**config.mk**
```make
export PLATFORM = asap7
export DESIGN_NAME = branch_unit_bht
export DESIGN_NICKNAME = d
export VERILOG_FILES = /design/src/rtl/branch_unit_bht.sv
export SDC_FILE = /design/constraint.sdc
export NUM_CORES = 1
export LEC_CHECK = 0
export BUFFER_PORTS_ARGS = -buffer_cell BUFx4_ASAP7_75t_R
export CELL_PAD_IN_SITES_DETAIL_PLACEMENT = 2
export CELL_PAD_IN_SITES_GLOBAL_PLACEMENT = 2
export CORE_MARGIN = 3
export CORE_UTILIZATION = 39
export CORNER = BC
export DETAILED_ROUTE_END_ITERATION = 8
export PLACE_DENSITY = 0.86
export SLEW_MARGIN = 25
export SYNTH_ARGS = -nofsm -noshare
export SYNTH_HDL_FRONTEND = slang
export SYNTH_SLANG_ARGS = --single-unit
```
**constraint.sdc**
```tcl
# times in ps, capacitances in fF
create_clock -name clk -period 500 [get_ports clk]
set_input_delay 50 -clock clk [delete_from_list [all_inputs] [get_ports clk]]
set_output_delay 50 -clock clk [all_outputs]
set_load 5 [all_outputs]
```
**src/rtl/branch_unit_bht.sv**
```systemverilog
// RV32 conditional-branch resolver with a PC-indexed table of 2-bit saturating
// direction counters and saturating branch / mispredict performance counters.
module branch_unit_bht #(
  parameter int         XLEN        = 32,
  parameter int         BHT_ENTRIES = 64,
  parameter int         PC_LSB      = 2,
  parameter logic [1:0] CNT_INIT    = 2'b01,
  parameter int         STAT_W      = 32
) (
  input  logic              clk,
  input  logic              rst_n,
  input  logic [XLEN-1:0]   if_pc,
  output logic              if_pred_taken,
  input  logic              ex_valid,
  input  logic              ex_branch,
  input  logic [2:0]        ex_funct3,
  input  logic [XLEN-1:0]   ex_pc,
  input  logic [XLEN-1:0]   ex_rs1,
  input  logic [XLEN-1:0]   ex_rs2,
  input  logic              ex_pred_taken,
  output logic              ex_taken,
  output logic              ex_mispredict,
  output logic              ex_illegal,
  output logic [STAT_W-1:0] stat_branches,
  output logic [STAT_W-1:0] stat_mispred
);

  localparam int IDX_W = $clog2(BHT_ENTRIES);

  function automatic logic [1:0] sat_step(input logic [1:0] cnt, input logic up);
    if (up) return (cnt == 2'b11) ? cnt : cnt + 2'd1;
    else    return (cnt == 2'b00) ? cnt : cnt - 2'd1;
  endfunction

  function automatic logic [STAT_W-1:0] sat_inc(input logic [STAT_W-1:0] v);
    return (&v) ? v : v + 1'b1;
  endfunction

  logic [1:0]        bht_q [BHT_ENTRIES];
  logic [1:0]        bht_upd_d;
  logic [STAT_W-1:0] br_q, br_d, mp_q, mp_d;
  logic [IDX_W-1:0]  if_idx, ex_idx;
  logic signed [XLEN-1:0] rs1_s, rs2_s;
  logic eq, lt, ltu, cond, legal, resolve;
  logic unused_pc_bits;

  // Bits outside the index window are intentionally ignored (aliasing by design).
  assign unused_pc_bits = ^{if_pc, ex_pc};
  assign if_idx = if_pc[PC_LSB +: IDX_W];
  assign ex_idx = ex_pc[PC_LSB +: IDX_W];

  assign rs1_s = ex_rs1;
  assign rs2_s = ex_rs2;
  assign eq    = (ex_rs1 == ex_rs2);
  assign lt    = (rs1_s < rs2_s);
  assign ltu   = (ex_rs1 < ex_rs2);

  always_comb begin
    cond  = 1'b0;
    legal = 1'b1;
    case (ex_funct3)
      3'b000:  cond = eq;
      3'b001:  cond = !eq;
      3'b100:  cond = lt;
      3'b101:  cond = !lt;
      3'b110:  cond = ltu;
      3'b111:  cond = !ltu;
      default: legal = 1'b0;
    endcase
  end

  assign resolve       = ex_valid & ex_branch & legal;
  assign ex_taken      = resolve & cond;
  assign ex_mispredict = resolve & (ex_taken ^ ex_pred_taken);
  assign ex_illegal    = ex_valid & ex_branch & !legal;

  // Read is the registered value, so a same-cycle train on this entry is not bypassed.
  assign if_pred_taken = bht_q[if_idx][1];
  assign bht_upd_d     = sat_step(bht_q[ex_idx], ex_taken);

  always_ff @(posedge clk or negedge rst_n) begin
    if (!rst_n) begin
      for (int i = 0; i < BHT_ENTRIES; i++) bht_q[i] <= CNT_INIT;
    end else if (resolve) begin
      bht_q[ex_idx] <= bht_upd_d;
    end
  end

  assign br_d = resolve       ? sat_inc(br_q) : br_q;
  assign mp_d = ex_mispredict ? sat_inc(mp_q) : mp_q;

  always_ff @(posedge clk or negedge rst_n) begin
    if (!rst_n) begin
      br_q <= '0;
      mp_q <= '0;
    end else begin
      br_q <= br_d;
      mp_q <= mp_d;
    end
  end

  assign stat_branches = br_q;
  assign stat_mispred  = mp_q;

endmodule

```
**asap7_excerpts/config.mk**
```make
# Excerpt of asap7/config.mk
# A value set with ?= is a default, which the design's own settings replace.
export DONT_USE_CELLS          = *x1p*_ASAP7* *xp*_ASAP7*
export DONT_USE_CELLS          += SDF* ICG*
export IO_PLACER_H             ?= M4
export IO_PLACER_V             ?= M5
export MIN_ROUTING_LAYER       ?= M2
export MIN_CLK_ROUTING_LAYER   ?= M4
export MAX_ROUTING_LAYER       ?= M7
```
**asap7_excerpts/tech.lef**
```lef
# Excerpt of asap7/lef/asap7_tech_1x_201209.lef
LAYER M2
  TYPE ROUTING ;
  DIRECTION HORIZONTAL ;
  WIDTH 0.018 ;
  PITCH 0.045 0.036 ;
END M2
LAYER M3
  TYPE ROUTING ;
  DIRECTION VERTICAL ;
  PITCH 0.036 ;
  WIDTH 0.018 ;
END M3
LAYER M4
  TYPE ROUTING ;
  DIRECTION HORIZONTAL ;
  PITCH 0.048 ;
  WIDTH 0.024 ;
END M4
LAYER M5
  TYPE ROUTING ;
  DIRECTION VERTICAL ;
  PITCH 0.048 ;
  WIDTH 0.024 ;
END M5
LAYER M6
  TYPE ROUTING ;
  DIRECTION HORIZONTAL ;
  PITCH 0.064 ;
  WIDTH 0.032 ;
END M6
LAYER M7
  TYPE ROUTING ;
  DIRECTION VERTICAL ;
  PITCH 0.064 ;
  WIDTH 0.032 ;
  TYPE ROUTING ;
  DIRECTION VERTICAL ;
END M7
# Excerpt of asap7/lef/asap7sc7p5t_28_R_1x_220121a.lef
SITE asap7sc7p5t
  CLASS CORE ;
  SIZE 0.054 BY 0.270 ;
END asap7sc7p5t
```
**asap7_excerpts/setRC.tcl**
```tcl
# Excerpt of asap7/setRC.tcl
# kohm/um and fF/um, for estimates until the routed wires are extracted.
set_layer_rc -layer M2 -resistance 4.62311E-02 -capacitance 1.84542E-01
set_layer_rc -layer M3 -resistance 3.63251E-02 -capacitance 1.53955E-01
set_layer_rc -layer M4 -resistance 2.03083E-02 -capacitance 1.89434E-01
set_layer_rc -layer M5 -resistance 1.93005E-02 -capacitance 1.71593E-01
set_layer_rc -layer M6 -resistance 1.18619E-02 -capacitance 1.76146E-01
set_layer_rc -layer M7 -resistance 1.25311E-02 -capacitance 1.47030E-01
set_wire_rc -signal -resistance 3.23151E-02 -capacitance 1.73323E-01
set_wire_rc -clock -resistance 5.13971E-02 -capacitance 1.44549E-01
```
**asap7_excerpts/cells.lib**
```liberty
/* An excerpt, not the whole library; the values are those that the flow read. Cells: for some kinds
   of gate, the type with the most instances after synthesis of the first run. Some cells of the
   worst setup path after synthesis of the first run are included. Delay tables are given for some
   arcs of that path, cut to the rows and columns near its slews and loads. Units and nominal
   conditions, the same in each file, are given once. Other cells, attributes and tables are
   omitted. */
/* asap7/lib/NLDM/asap7sc7p5t_INVBUF_RVT_FF_nldm_220122.lib.gz */
library (asap7sc7p5t_INVBUF_RVT_FF_nldm_211120) {
  delay_model : table_lookup;
  capacitive_load_unit (1,ff);
  leakage_power_unit : "1pW";
  time_unit : "1ps";
  voltage_unit : "1V";
  input_threshold_pct_fall : 50;
  input_threshold_pct_rise : 50;
  nom_temperature : 0;
  nom_voltage : 0.77;
  output_threshold_pct_fall : 50;
  output_threshold_pct_rise : 50;
  slew_lower_threshold_pct_fall : 10;
  slew_lower_threshold_pct_rise : 10;
  slew_upper_threshold_pct_fall : 90;
  slew_upper_threshold_pct_rise : 90;
  operating_conditions (PVT_0P77V_0C) {
    process : 1;
    temperature : 0;
    voltage : 0.77;
  }
  lu_table_template (delay_template_7x7_x1) {
    variable_1 : input_net_transition;
    variable_2 : total_output_net_capacitance;
  }
  cell (BUFx3_ASAP7_75t_R) {
    area : 0.08748;
    pin (Y) {
      direction : output;
      function : "A";
      timing () {
        related_pin : "A";
        timing_sense : positive_unate;
        timing_type : combinational;
        cell_fall (delay_template_7x7_x1) {
          index_1 ("5, 10, 20");
          index_2 ("5.76, 11.52, 23.04");
          values ( \
            "16.5021, 21.2998, 30.376", \
            "18.1104, 22.91, 31.9999", \
            "21.196, 26.0084, 35.091" \
          );
        }
      }
    }
    pin (A) {
      direction : input;
      capacitance : 0.693513;
    }
  }
  cell (INVx1_ASAP7_75t_R) {
    area : 0.04374;
    leakage_power () {
      value : 32.6162;
    }
    pin (Y) {
      direction : output;
      function : "!A";
    }
    pin (A) {
      direction : input;
      capacitance : 0.683716;
    }
  }
}
/* asap7/lib/NLDM/asap7sc7p5t_OA_RVT_FF_nldm_211120.lib.gz */
library (asap7sc7p5t_OA_RVT_FF_nldm_211120) {
  lu_table_template (delay_template_7x7_x1) {
    variable_1 : input_net_transition;
    variable_2 : total_output_net_capacitance;
  }
  cell (OA21x2_ASAP7_75t_R) {
    area : 0.10206;
    leakage_power () {
      value : 118.393;
    }
    pin (Y) {
      direction : output;
      function : "(A1 * B) + (A2 * B)";
    }
    pin (A1) {
      direction : input;
      capacitance : 0.618357;
    }
    pin (A2) {
      direction : input;
      capacitance : 0.64849;
    }
    pin (B) {
      direction : input;
      capacitance : 0.636321;
    }
  }
  cell (OAI21x1_ASAP7_75t_R) {
    area : 0.11664;
    pin (Y) {
      direction : output;
      function : "(!A1 * !A2) + (!B)";
      timing () {
        related_pin : "A2";
        timing_sense : negative_unate;
        timing_type : combinational;
        cell_rise (delay_template_7x7_x1) {
          index_1 ("5, 10, 20, 40");
          index_2 ("0.72, 1.44, 2.88");
          values ( \
            "7.62249, 9.5004, 13.1941", \
            "8.79694, 10.7015, 14.4116", \
            "10.6223, 12.7978, 16.8088", \
            "13.2696, 15.9262, 20.5735" \
          );
        }
      }
    }
    pin (A1) {
      direction : input;
      capacitance : 1.23921;
    }
    pin (A2) {
      direction : input;
      capacitance : 1.07892;
    }
    pin (B) {
      direction : input;
      capacitance : 1.37889;
    }
  }
}
/* asap7/lib/NLDM/asap7sc7p5t_SIMPLE_RVT_FF_nldm_211120.lib.gz */
library (asap7sc7p5t_SIMPLE_RVT_FF_nldm_250407) {
  lu_table_template (delay_template_7x7) {
    variable_1 : input_net_transition;
    variable_2 : total_output_net_capacitance;
  }
  cell (NAND2x1_ASAP7_75t_R) {
    area : 0.08748;
    cell_leakage_power : 73.0228;
    leakage_power () {
      value : 73.0228;
    }
    pin (Y) {
      direction : output;
      function : "(!A) + (!B)";
    }
    pin (A) {
      direction : input;
      capacitance : 1.07898;
    }
    pin (B) {
      direction : input;
      capacitance : 1.08055;
    }
  }
  cell (OR3x1_ASAP7_75t_R) {
    area : 0.08748;
    cell_leakage_power : 72.8067;
    leakage_power () {
      value : 72.8067;
    }
    pin (Y) {
      direction : output;
      function : "(A) + (B) + (C)";
    }
    pin (A) {
      direction : input;
      capacitance : 0.653695;
    }
    pin (B) {
      direction : input;
      capacitance : 0.613187;
    }
    pin (C) {
      direction : input;
      capacitance : 0.646268;
    }
  }
  cell (OR5x1_ASAP7_75t_R) {
    area : 0.11664;
    pin (Y) {
      direction : output;
      function : "(A) + (B) + (C) + (D) + (E)";
      timing () {
        related_pin : "E";
        timing_sense : positive_unate;
        timing_type : combinational;
        cell_fall (delay_template_7x7) {
          index_1 ("20, 40");
          index_2 ("2.88, 5.76");
          values ( \
            "42.1233, 50.6051", \
            "44.5211, 53.0345" \
          );
        }
      }
    }
    pin (A) {
      direction : input;
      capacitance : 0.56734;
    }
    pin (B) {
      direction : input;
      capacitance : 0.522478;
    }
    pin (C) {
      direction : input;
      capacitance : 0.520474;
    }
    pin (D) {
      direction : input;
      capacitance : 0.52088;
    }
    pin (E) {
      direction : input;
      capacitance : 0.561649;
    }
  }
}
/* asap7/lib/NLDM/asap7sc7p5t_SEQ_RVT_FF_nldm_220123.lib */
library (asap7sc7p5t_SEQ_RVT_FF_nldm_220123) {
  lu_table_template (delay_template_7x7) {
    variable_1 : input_net_transition;
    variable_2 : total_output_net_capacitance;
  }
  cell (DFFASRHQNx1_ASAP7_75t_R) {
    area : 0.37908;
    leakage_power () {
      value : 190.671;
    }
    pin (QN) {
      direction : output;
      function : "IQN";
      timing () {
        related_pin : "CLK";
        timing_sense : non_unate;
        timing_type : rising_edge;
        cell_fall (delay_template_7x7) {
          index_1 ("5, 10");
          index_2 ("2.88, 5.76");
          values ( \
            "46.7566, 56.3899", \
            "48.2945, 57.9249" \
          );
        }
      }
    }
    pin (CLK) {
      direction : input;
      capacitance : 0.503152;
    }
    pin (D) {
      direction : input;
      capacitance : 0.623429;
    }
    pin (RESETN) {
      direction : input;
      capacitance : 0.802909;
    }
    pin (SETN) {
      direction : input;
      capacitance : 1.16446;
    }
    ff (IQN,IQNN) {
      clear : "!SETN";
      clocked_on : "CLK";
      next_state : "!D";
      preset : "!RESETN";
    }
  }
}
```
=== The excerpt's cells in the synthesized netlist of the first run ===
{| class="wikitable"
|+ Instances and area
! cell !! count !! area of all instances (sq um)
|-
| DFFASRHQNx1 || 192 || 72.783
|-
| NAND2x1 || 179 || 15.659
|-
| INVx1 || 154 || 6.736
|-
| OA21x2 || 134 || 13.676
|-
| OR3x1 || 86 || 7.523
|-
| OAI21x1 || 19 || 2.216
|-
| OR5x1 || 8 || 0.933
|-
| BUFx3 || 2 || 0.175
|-
| other types (31) || 526 || 61.003
|-
| total || 1300 || 180.705
|}

=== Cell delays on the worst setup path before layout of the first run ===
No wires, ideal clock.

* Kind: reg-to-reg
* Launch clock arrival: 0.0 ps

{| class="wikitable"
|+ Arcs
! cell !! timing arc !! edge in and out !! input slew (ps) !! load capacitance (fF) !! cell delay (ps)
|-
| DFFASRHQNx1 || CLK->QN || rise->fall || 0.0 || 3.90 || 48.6
|-
| OR4x1 || B->Y || fall->fall || 31.7 || 3.08 || 37.3
|-
| OR4x1 || D->Y || fall->fall || 22.0 || 2.95 || 35.8
|-
| OR4x1 || D->Y || fall->fall || 21.4 || 3.54 || 37.4
|-
| OR5x1 || E->Y || fall->fall || 24.2 || 2.93 || 42.8
|-
| OR3x1 || B->Y || fall->fall || 23.1 || 2.67 || 29.3
|-
| OR3x1 || C->Y || fall->fall || 18.1 || 0.69 || 21.9
|-
| BUFx3 || A->Y || fall->fall || 8.9 || 6.29 || 18.2
|-
| OR3x1 || B->Y || fall->fall || 13.6 || 1.76 || 24.6
|-
| OAI21x1 || A2->Y || fall->rise || 13.7 || 0.63 || 9.2
|-
| OR3x2 || C->Y || rise->rise || 13.6 || 3.12 || 17.6
|-
| BUFx4f || A->Y || rise->rise || 12.4 || 6.18 || 17.1
|-
| OR5x1 || E->Y || rise->rise || 12.5 || 1.01 || 17.9
|-
| XNOR2x2 || B->Y || rise->rise || 9.9 || 0.62 || 20.4
|}

* Data arrival time: 378.1 ps
* Required time: 485.3 ps
* Setup slack: 107.2 ps

==> results of run 1 <==
==> final cells by class <==
| class | count | share of cell area |
|---|---|---|
| inverter | 154 | 0.03165 |
| clock buffer | 20 | 0.02672 |
| clock inverter | 12 | 0.007605 |
| tap | 156 | 0.02138 |
| tie | 192 | 0.03947 |
| multi-input combinational | 885 | 0.4513 |
| sequential | 192 | 0.3420 |
| timing repair buffer | 165 | 0.07982 |
==> report_power, final <==
part | switching [uW] | internal, uW
registers | 75.8 | 587
clock network | 264 | 342
logic | 249 | 245
total | 589 | 1170
==> per-layer routing <==
metal  routed length [um]  share of wire  vias to the layer above
M6                      0              0                        0
M7                      0              0                        -
M3                   2612           0.52                      664
M1                      -              -                     4892
M4                    534           0.11                      109
M2                   1754           0.35                     7824
M5                    130          0.026                        0
==> state kept, by name (all words and copies together), names as in the netlist <==
register       count
bht_q            128
stat_branches     32
stat_mispred      32
==> worst max-delay path, cell delays in order (launching register included) <==
cell and delay [ps]:
DFFASRHQNx1 55, OR4x1 40, OR4x1 39, OR4x1 40, OR5x1 46, OR3x1 31
OR3x1 41, OR3x1 31, OAI21x1 11, OR3x2 45, OR5x1 34, XNOR2x2 21
==> Yosys cell counts (2+ instances only) <==
| master | count |
|---|---|
| OAI21x1 | 19 |
| BUFx2 | 64 |
| INVx1 | 154 |
| AND5x1 | 2 |
| NOR2x1 | 18 |
| OAI22x1 | 55 |
| AOI21x1 | 11 |
| XNOR2x1 | 6 |
| OA211x2 | 42 |
| NAND2x1 | 179 |
| AOI22x1 | 2 |
| AO31x2 | 7 |
| XOR2x2 | 8 |
| OA31x2 | 3 |
| AOI211x1 | 3 |
| OR3x1 | 86 |
| AO32x1 | 6 |
| MAJx2 | 11 |
| AND2x2 | 34 |
| NOR3x1 | 4 |
| AO21x1 | 54 |
| OR2x2 | 14 |
| AO221x1 | 4 |
| OR5x1 | 8 |
| DFFASRHQNx1 | 192 |
| OR4x1 | 37 |
| XNOR2x2 | 64 |
| OA21x2 | 134 |
| BUFx3 | 2 |
| AND4x1 | 16 |
| AND3x1 | 30 |
| AO211x2 | 3 |
| AO22x1 | 22 |
==> metrics by stage <==
stage          total power [uW]    util  cells  hold slack (ps)  area, um2
2_1_floorplan              1030       -   1491            24.21      189.1
3_3_place_gp               1160  0.4540   1744            39.19      205.5
3_5_place_dp               1169  0.4540   1744            41.28      205.5
4_1_cts                    1774  0.4701   1776            3.223      212.8
5_1_grt                    1817  0.4701   1776            2.663      212.8
6_report                   1763  0.4701   1776            5.516      212.8
==> worst min-delay path by stage <==
stage | end | slack [ps] | depth (start not counted)
global placement | bht_q[93] | 39 | 1
floorplan | bht_q[0] | 24 | 0
CTS | bht_q[63] | 3 | 1
finish | bht_q[63] | 6 | 1
detailed placement | bht_q[127] | 41 | 1
global route | bht_q[63] | 3 | 1
==> logic make-up after synthesis <==
kind of cell / synth area share
adders and majority gates: 0.007988
xor gates and xnor gates: 0.06971
buffers and inverters: 0.06552
and+or+nand+nor: 0.2162
DFF: 0.4028
AOI/OAI and AO/OA: 0.2376
other: 0.0002421
==> impl_metrics.py, run 1 <==
metrics = {
    "outcome": {
        "status": "completed",
    },
    "drt": {
        "drc": 0,
        "vias": 13490,
        "avgViaCountPerCell": 7.595,
        "wl_um": 5032,
        "drtIter0Drc": 256,
        "wl_per_cell_um": 2.833,
        "ant_nets": 0,
        "dr.pass1.iters": 4,
    },
    "global_route": {
        "grt_use_m2": 0.1555,
        "busiest_layer": "M3",
        "grt_max_degree": 65,
        "grt_usage": 0.07869,
        "gr-usage-m4": 0.03844,
        "overflow": 0,
        "grt_pass1_vias": 13040,
        "grt_pass1_wl_um": 7553,
        "grtUsagem3": 0.1691,
    },
    "floorplan": {
        "io_pins": 204,
        "placementRows": 78,
        "die_w_um": 27.53,
        "initial_core_util": 0.3992,
        "die_y_um": 27.53,
        "core_area_um2": 452.6,
        "dieArea_um2": 757.6,
    },
    "logic_synthesis": {
        "synth_top_area_frac": 0.4028,
        "synth_area_um2": 180.7,
        "ys_seq_area_frac": 0.4028,
        "synth_ff_type": "DFFASRHQNx1",
        "ys_types": 39,
        "synthTopCellsByArea": "DFFASRHQNx1 (40%), NAND2x1 (8.7%), OA21x2 (7.6%)",
        "syn_avg_cell_area_um2": 0.1390,
        "ys.warnings.count": 1,
        "ys_seq_elements": 192,
        "synth_largest_area_cell": "DFFASRHQNx1",
        "ys_async_sr_fraction": 1.000,
        "synth_cells": 1300,
    },
    "timing": {
        "rsz0062_at_grt": "no",
        "final.min_clock_period_ps": 467.8,
        "slew_headroom": 0.5038,
        "skew_ps": 9.387,
        "slew_viol_final": 0,
        "setup_viol": 0,
        "fmax_mhz": 2138,
        "fin_setup_tns_ps": 0,
        "tightest_slew_ps": 158.8,
        "final_hold_viol_count": 0,
        "timing.final.ws_setup_ps": 32.22,
        "fin_crit_sh": 0.9356,
    },
    "critical_path": {
        "worstPathMaxFanout": 30,
        "crit_end": "stat_mispred[26]",
        "cp.required_ps": 550,
        "regToRegSetupSlack_ps": 32,
        "r2r-end": "stat_mispred[26]",
        "worstPathArrival_ps": 518,
        "critPathLaunch": "stat_mispred[1]",
        "path_class": "reg -> reg",
        "r2r_start": "stat_mispred[1]",
        "worstRegToRegCells": 11,
        "cp-start-kind": "flip-flop",
        "cp-end-kind": "flip-flop",
    },
    "finish": {
        "num_antenna_cells": 0,
        "area_growth_pct": 17.76,
        "fillerInstances": 2878,
        "layout_common_cells": "DFFASRHQNx1 (192), TIEHIx1 (192), NAND2x1 (179), INVx1 (154), BUFx4 (151)",
        "seq_area_um2": 72.78,
        "multi_input_comb_area_um2": 96.04,
        "nets": 1743,
        "drive_above_1_share": 0.3204,
    },
    "place": {
        "port_buffers": 151,
        "place_ws_ps": 46.30,
        "dp_hpwl_um": 3773,
        "gp_congestion": 0.5537,
    },
    "run": {
        "drv_cap": 0,
    },
    "power_and_ir_drop": {
        "ir_worst_vdd_v": 0.004935,
        "powerDensity_nw_per_um2": 8284,
        "leakage_uw": 0.1242,
    },
    "clock_tree": {
        "cts_setup_buffers": 0,
        "cts-htree-levels": 4,
        "cts_tree": "built",
        "root_buffer": "BUFx8",
        "cts.repair.resized": 0,
        "clk_pin_slew_ps": 12,
        "clk_latency_ps": 65,
        "clockBufferDepth": 2,
        "cts_num_sinks": 192,
        "cts_made_buffers": 17,
        "holdBufCountCts": 0,
    },
    "min_path": {
        "hp-class": "in -> async",
    },
}
(Power assumes the default switching activity.)
==> run 2: changes to the inputs <==
CORE_UTILIZATION = 40   (was 39)
PLACE_DENSITY = 0.87   (was 0.86)
clock period = 570 ps   (was 500 ps; I/O delays follow)
==> run 2 against run 1 <==
  * Largest power group unchanged
  * Utilization increased by 0.56 points
  * Clock power decreased by 33%
  * Critical path depth unchanged
  * Design area decreased by 1.4%
  * Wire length decreased by 0.95%
  * First-iteration DRC count increased by 21%
  * Global-route usage increased by 0.10 points
  * Final cell count decreased by 0.51%
==> impl_metrics.py, run 2 (synthesis results as in run 1) <==
metrics = {
    "global_route": {
        "grt_usage": 0.07969,
        "grt_max_degree": 94,
        "overflow": 0,
        "grt_pass1_vias": 12760,
        "grt_pass1_wl_um": 7410,
    },
    "timing": {
        "slew_headroom": 0.4128,
        "fmax_mhz": 2119,
        "setup_viol": 0,
        "tightest_slew_ps": 187.9,
        "fin_setup_tns_ps": 0,
        "whs_ps": 7.995,
        "skew_ps": 5.395,
        "final_hold_viol_count": 0,
        "rsz0062_at_grt": "no",
        "slew_viol_final": 0,
        "fin_crit_sh": 0.8278,
        "final.min_clock_period_ps": 471.9,
    },
    "critical_path": {
        "r2r_start": "stat_mispred[1]",
        "critPathLaunch": "stat_mispred[1]",
        "crit_buf_inv": 0,
        "worstPathArrival_ps": 523,
        "slowest_stage": "DFFASRHQNx1",
        "worstPathMaxFanout": 30,
        "critPathTopFamily": "simple AND/OR/NAND/NOR gates",
        "crit_chain": "OR4x1 -> OR4x1 -> OR4x1 -> OR5x1 -> OR3x1 -> OR3x1 -> OR3x1 -> OAI21x1 -> OR3x2 -> NOR2x1 -> AOI22x1",
        "cp.required_ps": 621,
        "cp-start-kind": "flip-flop",
        "cpPeakStageDelay_ps": 54,
        "cp-end-kind": "flip-flop",
        "path_class": "reg -> reg",
    },
    "drt": {
        "ant_nets": 0,
        "avgViaCountPerCell": 7.629,
        "wl_per_cell_um": 2.821,
        "drtIter0Drc": 309,
        "dr.pass1.iters": 6,
        "wl_um": 4984,
        "drc": 0,
        "vias": 13480,
    },
    "power_and_ir_drop": {
        "switchingPower_uw": 480.6,
        "ir_worst_vdd_v": 0.003325,
        "p_int_uw": 936.9,
        "pwr-share-comb": 0.307,
        "p_sw_frac": 0.3390,
        "clockPowerShare": 0.284,
        "powerDensity_nw_per_um2": 6754,
        "p_total_uw": 1418,
        "seqPwrFrac": 0.409,
        "leakage_uw": 0.1213,
    },
    "place": {
        "dpl.cell_count": 1736,
        "gp_congestion": 0.5553,
        "placed_area_um2": 204.7,
        "dp_hpwl_um": 3717,
        "port_buffers": 151,
    },
    "floorplan": {
        "placementRows": 77,
        "core_area_um2": 441.2,
        "die_y_um": 27.25,
        "dieArea_um2": 742.8,
        "initial_core_util": 0.4096,
        "die_w_um": 27.25,
        "io_pins": 204,
    },
    "clock_tree": {
        "root_buffer": "BUFx4",
        "cts_num_sinks": 192,
        "cts-htree-levels": 4,
        "cts_tree": "built",
        "cts_made_buffers": 17,
        "clockBufferDepth": 2,
        "clk_latency_ps": 69,
        "clk_pin_slew_ps": 13,
    },
    "finish": {
        "area_growth_pct": 16.14,
        "layout_common_cells": "DFFASRHQNx1 (192), TIEHIx1 (192), NAND2x1 (179), INVx1 (154), BUFx4 (152)",
        "fin_area_um2": 209.9,
        "drive_above_1_share": 0.3174,
        "num_antenna_cells": 0,
        "stdcell_count": 1767,
        "largest_register_ffs": 128,
        "nets": 1739,
        "fillerInstances": 2845,
        "largest_register": "bht_q",
        "multi_input_comb_area_um2": 96.04,
        "seq_area_um2": 72.78,
    },
    "outcome": {
        "status": "completed",
    },
    "min_path": {
        "hp-class": "in -> async",
    },
    "run": {
        "drv_cap": 0,
    },
}
run 2: cell count changes in the layout (fill, tap and decap cells not counted), sizes merged:
cell,delta
INV,-2
CKINVDC,-2
BUF,-3
run 2: through the flow:
step,worst slack (ps),utilization
6_report,98.13,0.4757
5_1_grt,89.13,0.4757
4_1_cts,109.5,0.4750
3_5_place_dp,113.9,0.4640
3_3_place_gp,117.7,0.4640
2_1_floorplan,177.2,-
run 2: area by class of cell:
type                       count  area share
tap                          154     0.02140
clock inverter                 8    0.003196
timing repair buffer         161     0.07947
multi-input combinational    885      0.4576
tie                          192     0.04001
inverter                     154     0.03209
clock buffer                  21     0.01945
sequential                   192      0.3468
run 2: worst paths after layout:
kind,end,slack (ps),depth (start not counted)
setup / recovery,stat_mispred[19],98,11
hold / removal,bht_q[49],8,2
setup reg to reg,stat_mispred[19],98,11
hold reg to reg,bht_q[127],40,1
max in group asynchronous,bht_q[6],412,4
min in group clk,stat_mispred[21],31,4
run 2: worst reg2reg max path: cells and delay by family, from the launching register on:
kind / cells / stage delay (ps)
and+or+nand+nor: 9 / 374
DFF: 1 / 54
AOI/OAI and AO/OA: 2 / 27
run 2: per-layer routing:
layer / GRT usage / wire length [um]
M4: 0.04127 / 570
M2: 0.1618 / 1735
M7: 0 / 0
M6: 0 / 0
M5: 0.02474 / 189
M3: 0.1615 / 2488
run 2: timing repair:
item	4_1_cts	5_1_grt
hold buffers	1	0
resized for setup	0	0
setup buffers	0	0
endpoints found under the hold margin	2	0
run 2: power groups by stage:
stage / clock, uW / combinational, uW / sequential, uW
finish: 403 / 435 / 580
global route: 425 / 454 / 584
CTS: 408 / 436 / 580
detailed placement: 0 / 435 / 589
global placement: 0 / 428 / 588
floorplan: 0 / 323 / 580
==> run 3: changes to the inputs <==
ABC_AREA = 1   (was default)
CORE_UTILIZATION = 36   (was 40)
PLACE_DENSITY = 0.82   (was 0.87)
clock period = 390 ps   (was 570 ps; I/O delays follow)
==> run 3 against run 2 <==
  * The flow now finishes with violations (negative hold slack)
  * Design area rose by 22%
  * Register-to-register slack got worse by 57 ps
  * Hold slack got worse by 8.1 ps
  * Critical path depth fell by 1
  * Die area rose by 30%
  * Power rose by 55%
  * Non-clock buffer count rose by 20
  * Largest power group is now the clock network
  * Sequential cell count did not move
==> impl_metrics.py, run 3 <==
metrics = {
    "drt": {
        "drtIter0Drc": 212,
        "ant_nets": 0,
        "dr.pass1.iters": 4,
        "wl_um": 5398,
        "avgViaCountPerCell": 6.830,
        "drc": 0,
        "vias": 15200,
        "wl_per_cell_um": 2.426,
    },
    "logic_synthesis": {
        "syn_avg_cell_area_um2": 0.1325,
        "ys_types": 42,
        "ys_seq_area_frac": 0.3226,
        "ys_async_sr_fraction": 1.000,
        "synth.most_common_cell": "INVx1",
        "ys_seq_elements": 192,
        "synth_cells": 1702,
        "synth_common_cells": "INVx1 (290), NOR2x1 (255), DFFASRHQNx1 (192)",
        "synth_area_um2": 225.6,
        "synthTopCellsByArea": "DFFASRHQNx1 (32%), NOR2x1 (9.9%), AOI21x1 (9.2%)",
        "synth_top_area_frac": 0.3226,
        "ys.warnings.count": 1,
        "synth_largest_area_cell": "DFFASRHQNx1",
        "synth_ff_type": "DFFASRHQNx1",
    },
    "floorplan": {
        "initial_core_util": 0.3672,
        "die_w_um": 31.03,
        "core_area_um2": 614.3,
        "io_pins": 204,
        "placementRows": 91,
        "die_y_um": 31.03,
        "dieArea_um2": 963.0,
    },
    "clock_tree": {
        "cts.repair.resized": 0,
        "cts_made_buffers": 17,
        "cts-htree-levels": 4,
        "root_buffer": "BUFx8",
        "clk_pin_slew_ps": 11,
        "clk_latency_ps": 65,
        "cts_num_sinks": 192,
        "clockBufferDepth": 2,
        "cts_setup_buffers": 0,
        "cts_tree": "built",
        "holdBufCountCts": 0,
    },
    "finish": {
        "num_antenna_cells": 0,
        "layout_commonest_cell": "INVx1",
        "area_growth_pct": 13.83,
        "largest_register": "bht_q",
        "stdcell_count": 2225,
        "layout_common_cells": "INVx1 (290), NOR2x1 (255), DFFASRHQNx1 (192), TIEHIx1 (192), AOI21x1 (177)",
        "largest_register_ffs": 128,
        "fin_area_um2": 256.8,
        "nets": 2166,
        "drive_above_1_share": 0.2560,
    },
    "global_route": {
        "grt_pass1_wl_um": 8420,
        "grt_max_degree": 63,
        "grt_usage": 0.06817,
        "grt_pass1_vias": 15300,
        "overflow": 0,
    },
    "timing": {
        "fin_setup_tns_ps": 0,
        "fin_crit_sh": 0.8937,
        "setup_viol": 0,
        "final_hold_viol_count": 1,
        "whs_ps": -0.07819,
        "fmax_mhz": 2869,
        "slew_viol_final": 0,
        "slew_headroom": 0.4489,
        "final.min_clock_period_ps": 348.5,
        "skew_ps": 8.706,
        "tightest_slew_ps": 176.4,
        "rsz0062_at_grt": "no",
    },
    "critical_path": {
        "critPathLaunch": "stat_mispred[0]",
        "regToRegSetupSlack_ps": 41,
        "cp-start-kind": "flip-flop",
        "worstPathMaxFanout": 31,
        "path_class": "reg -> reg",
        "worstPathArrival_ps": 394,
        "cp.required_ps": 435,
        "cp-end-kind": "flip-flop",
        "r2r_start": "stat_mispred[0]",
    },
    "min_path": {
        "hp-class": "in -> async",
    },
    "outcome": {
        "violations": "negative hold slack",
        "status": "finished with violations",
    },
    "power_and_ir_drop": {
        "p_sw_frac": 0.3737,
        "pwr-share-comb": 0.335,
        "switchingPower_uw": 821.7,
        "ir_worst_vdd_v": 0.004005,
        "seqPwrFrac": 0.306,
        "leakage_uw": 0.1416,
        "clockPowerShare": 0.359,
        "p_int_uw": 1377,
        "powerDensity_nw_per_um2": 8563,
    },
    "place": {
        "placed_area_um2": 249.8,
        "dp_hpwl_um": 4217,
        "dpl.cell_count": 2193,
        "port_buffers": 151,
        "gp_congestion": 0.5440,
    },
    "run": {
        "drv_cap": 0,
    },
}
==> run 3: cell types whose count changed after synthesis, sizes merged, moves of 36 or more <==
| cell | before | now |
|---|---|---|
| OA21 | 134 | 60 |
| XOR2 | 8 | 71 |
| INV | 154 | 299 |
| XNOR2 | 70 | 24 |
| OAI22 | 55 | 0 |
| NOR2 | 18 | 261 |
| OR3 | 87 | 2 |
| OAI21 | 19 | 80 |
| OA211 | 42 | 6 |
| NAND3 | 1 | 41 |
| AOI21 | 11 | 177 |
==> run 3: metrics by stage <==
step                hold WS, ps  total power (uW)  worst slack, ps  utilization
floorplan                 13.21              1283            98.13            -
global placement          39.44              1412            48.74       0.4066
detailed placement        39.75              1428            45.08       0.4066
CTS                       1.413              2221            50.76       0.4180
global route             0.5200              2279            34.00       0.4180
finish                 -0.07819              2199            41.47       0.4180
==> run 3: final timing paths <==
| kind | end | cells after the start |
|---|---|---|
| worst max-delay path | stat_mispred[24] | 10 |
| worst min-delay path | bht_q[3] | 1 |
| worst max register to register | stat_mispred[24] | 10 |
| worst min register to register | stat_branches[24] | 1 |
| max in group asynchronous | bht_q[106] | 2 |
| min in group clk | stat_branches[24] | 1 |
==> run 3: logic make-up after synthesis <==
logic type               synth area share
AO/OA/AOI/OAI                      0.2185
XOR/XNOR                          0.06793
adder cells (fa/ha/maj)          0.001745
buffers and inverters             0.09714
flip-flops                         0.3226
other                           0.0001939
AND/OR/NAND/NOR                    0.2919
==> run 3: power groups by stage <==
stage	clock [uW]	combinational [uW]	sequential, uW
finish	790	736	673
floorplan	0	605	678
global route	827	775	677
global placement	0	730	682
CTS	802	745	674
detailed placement	0	742	685
==> run 3: area by class of cell <==
| class | instances | area, um2 |
|---|---|---|
| clock buffers | 21 | 6.065 |
| clock inverters | 11 | 0.9331 |
| fillers | 3812 | 357.5 |
| inverters | 299 | 13.25 |
| multi-input cells | 1147 | 130.8 |
| flip-flops and latches | 192 | 72.78 |
| well taps | 182 | 5.307 |
| tie cells | 192 | 8.398 |
| repair buffers | 181 | 19.20 |
==> run 3: worst max-delay path, stage by stage (launching register included) <==
cell,delay (ps)
DFFASRHQNx1,57
OR4x1,45
NOR3x2,19
NAND3x2,16
NOR3x2,18
NAND3x2,17
OR4x1,38
NOR2x2,12
BUFx3,39
OAI21x1,19
NAND2x2,13
==> run 3: metal layers <==
metal	part of all wire	track usage	wire (um)	vias to the layer above
M5	0.025	0.01556	134	4
M6	0	0	0	0
M4	0.091	0.02917	492	83
M3	0.50	0.1435	2722	505
M2	0.38	0.1421	2049	8776
M7	0	0	0	-
M1	-	-	-	5829
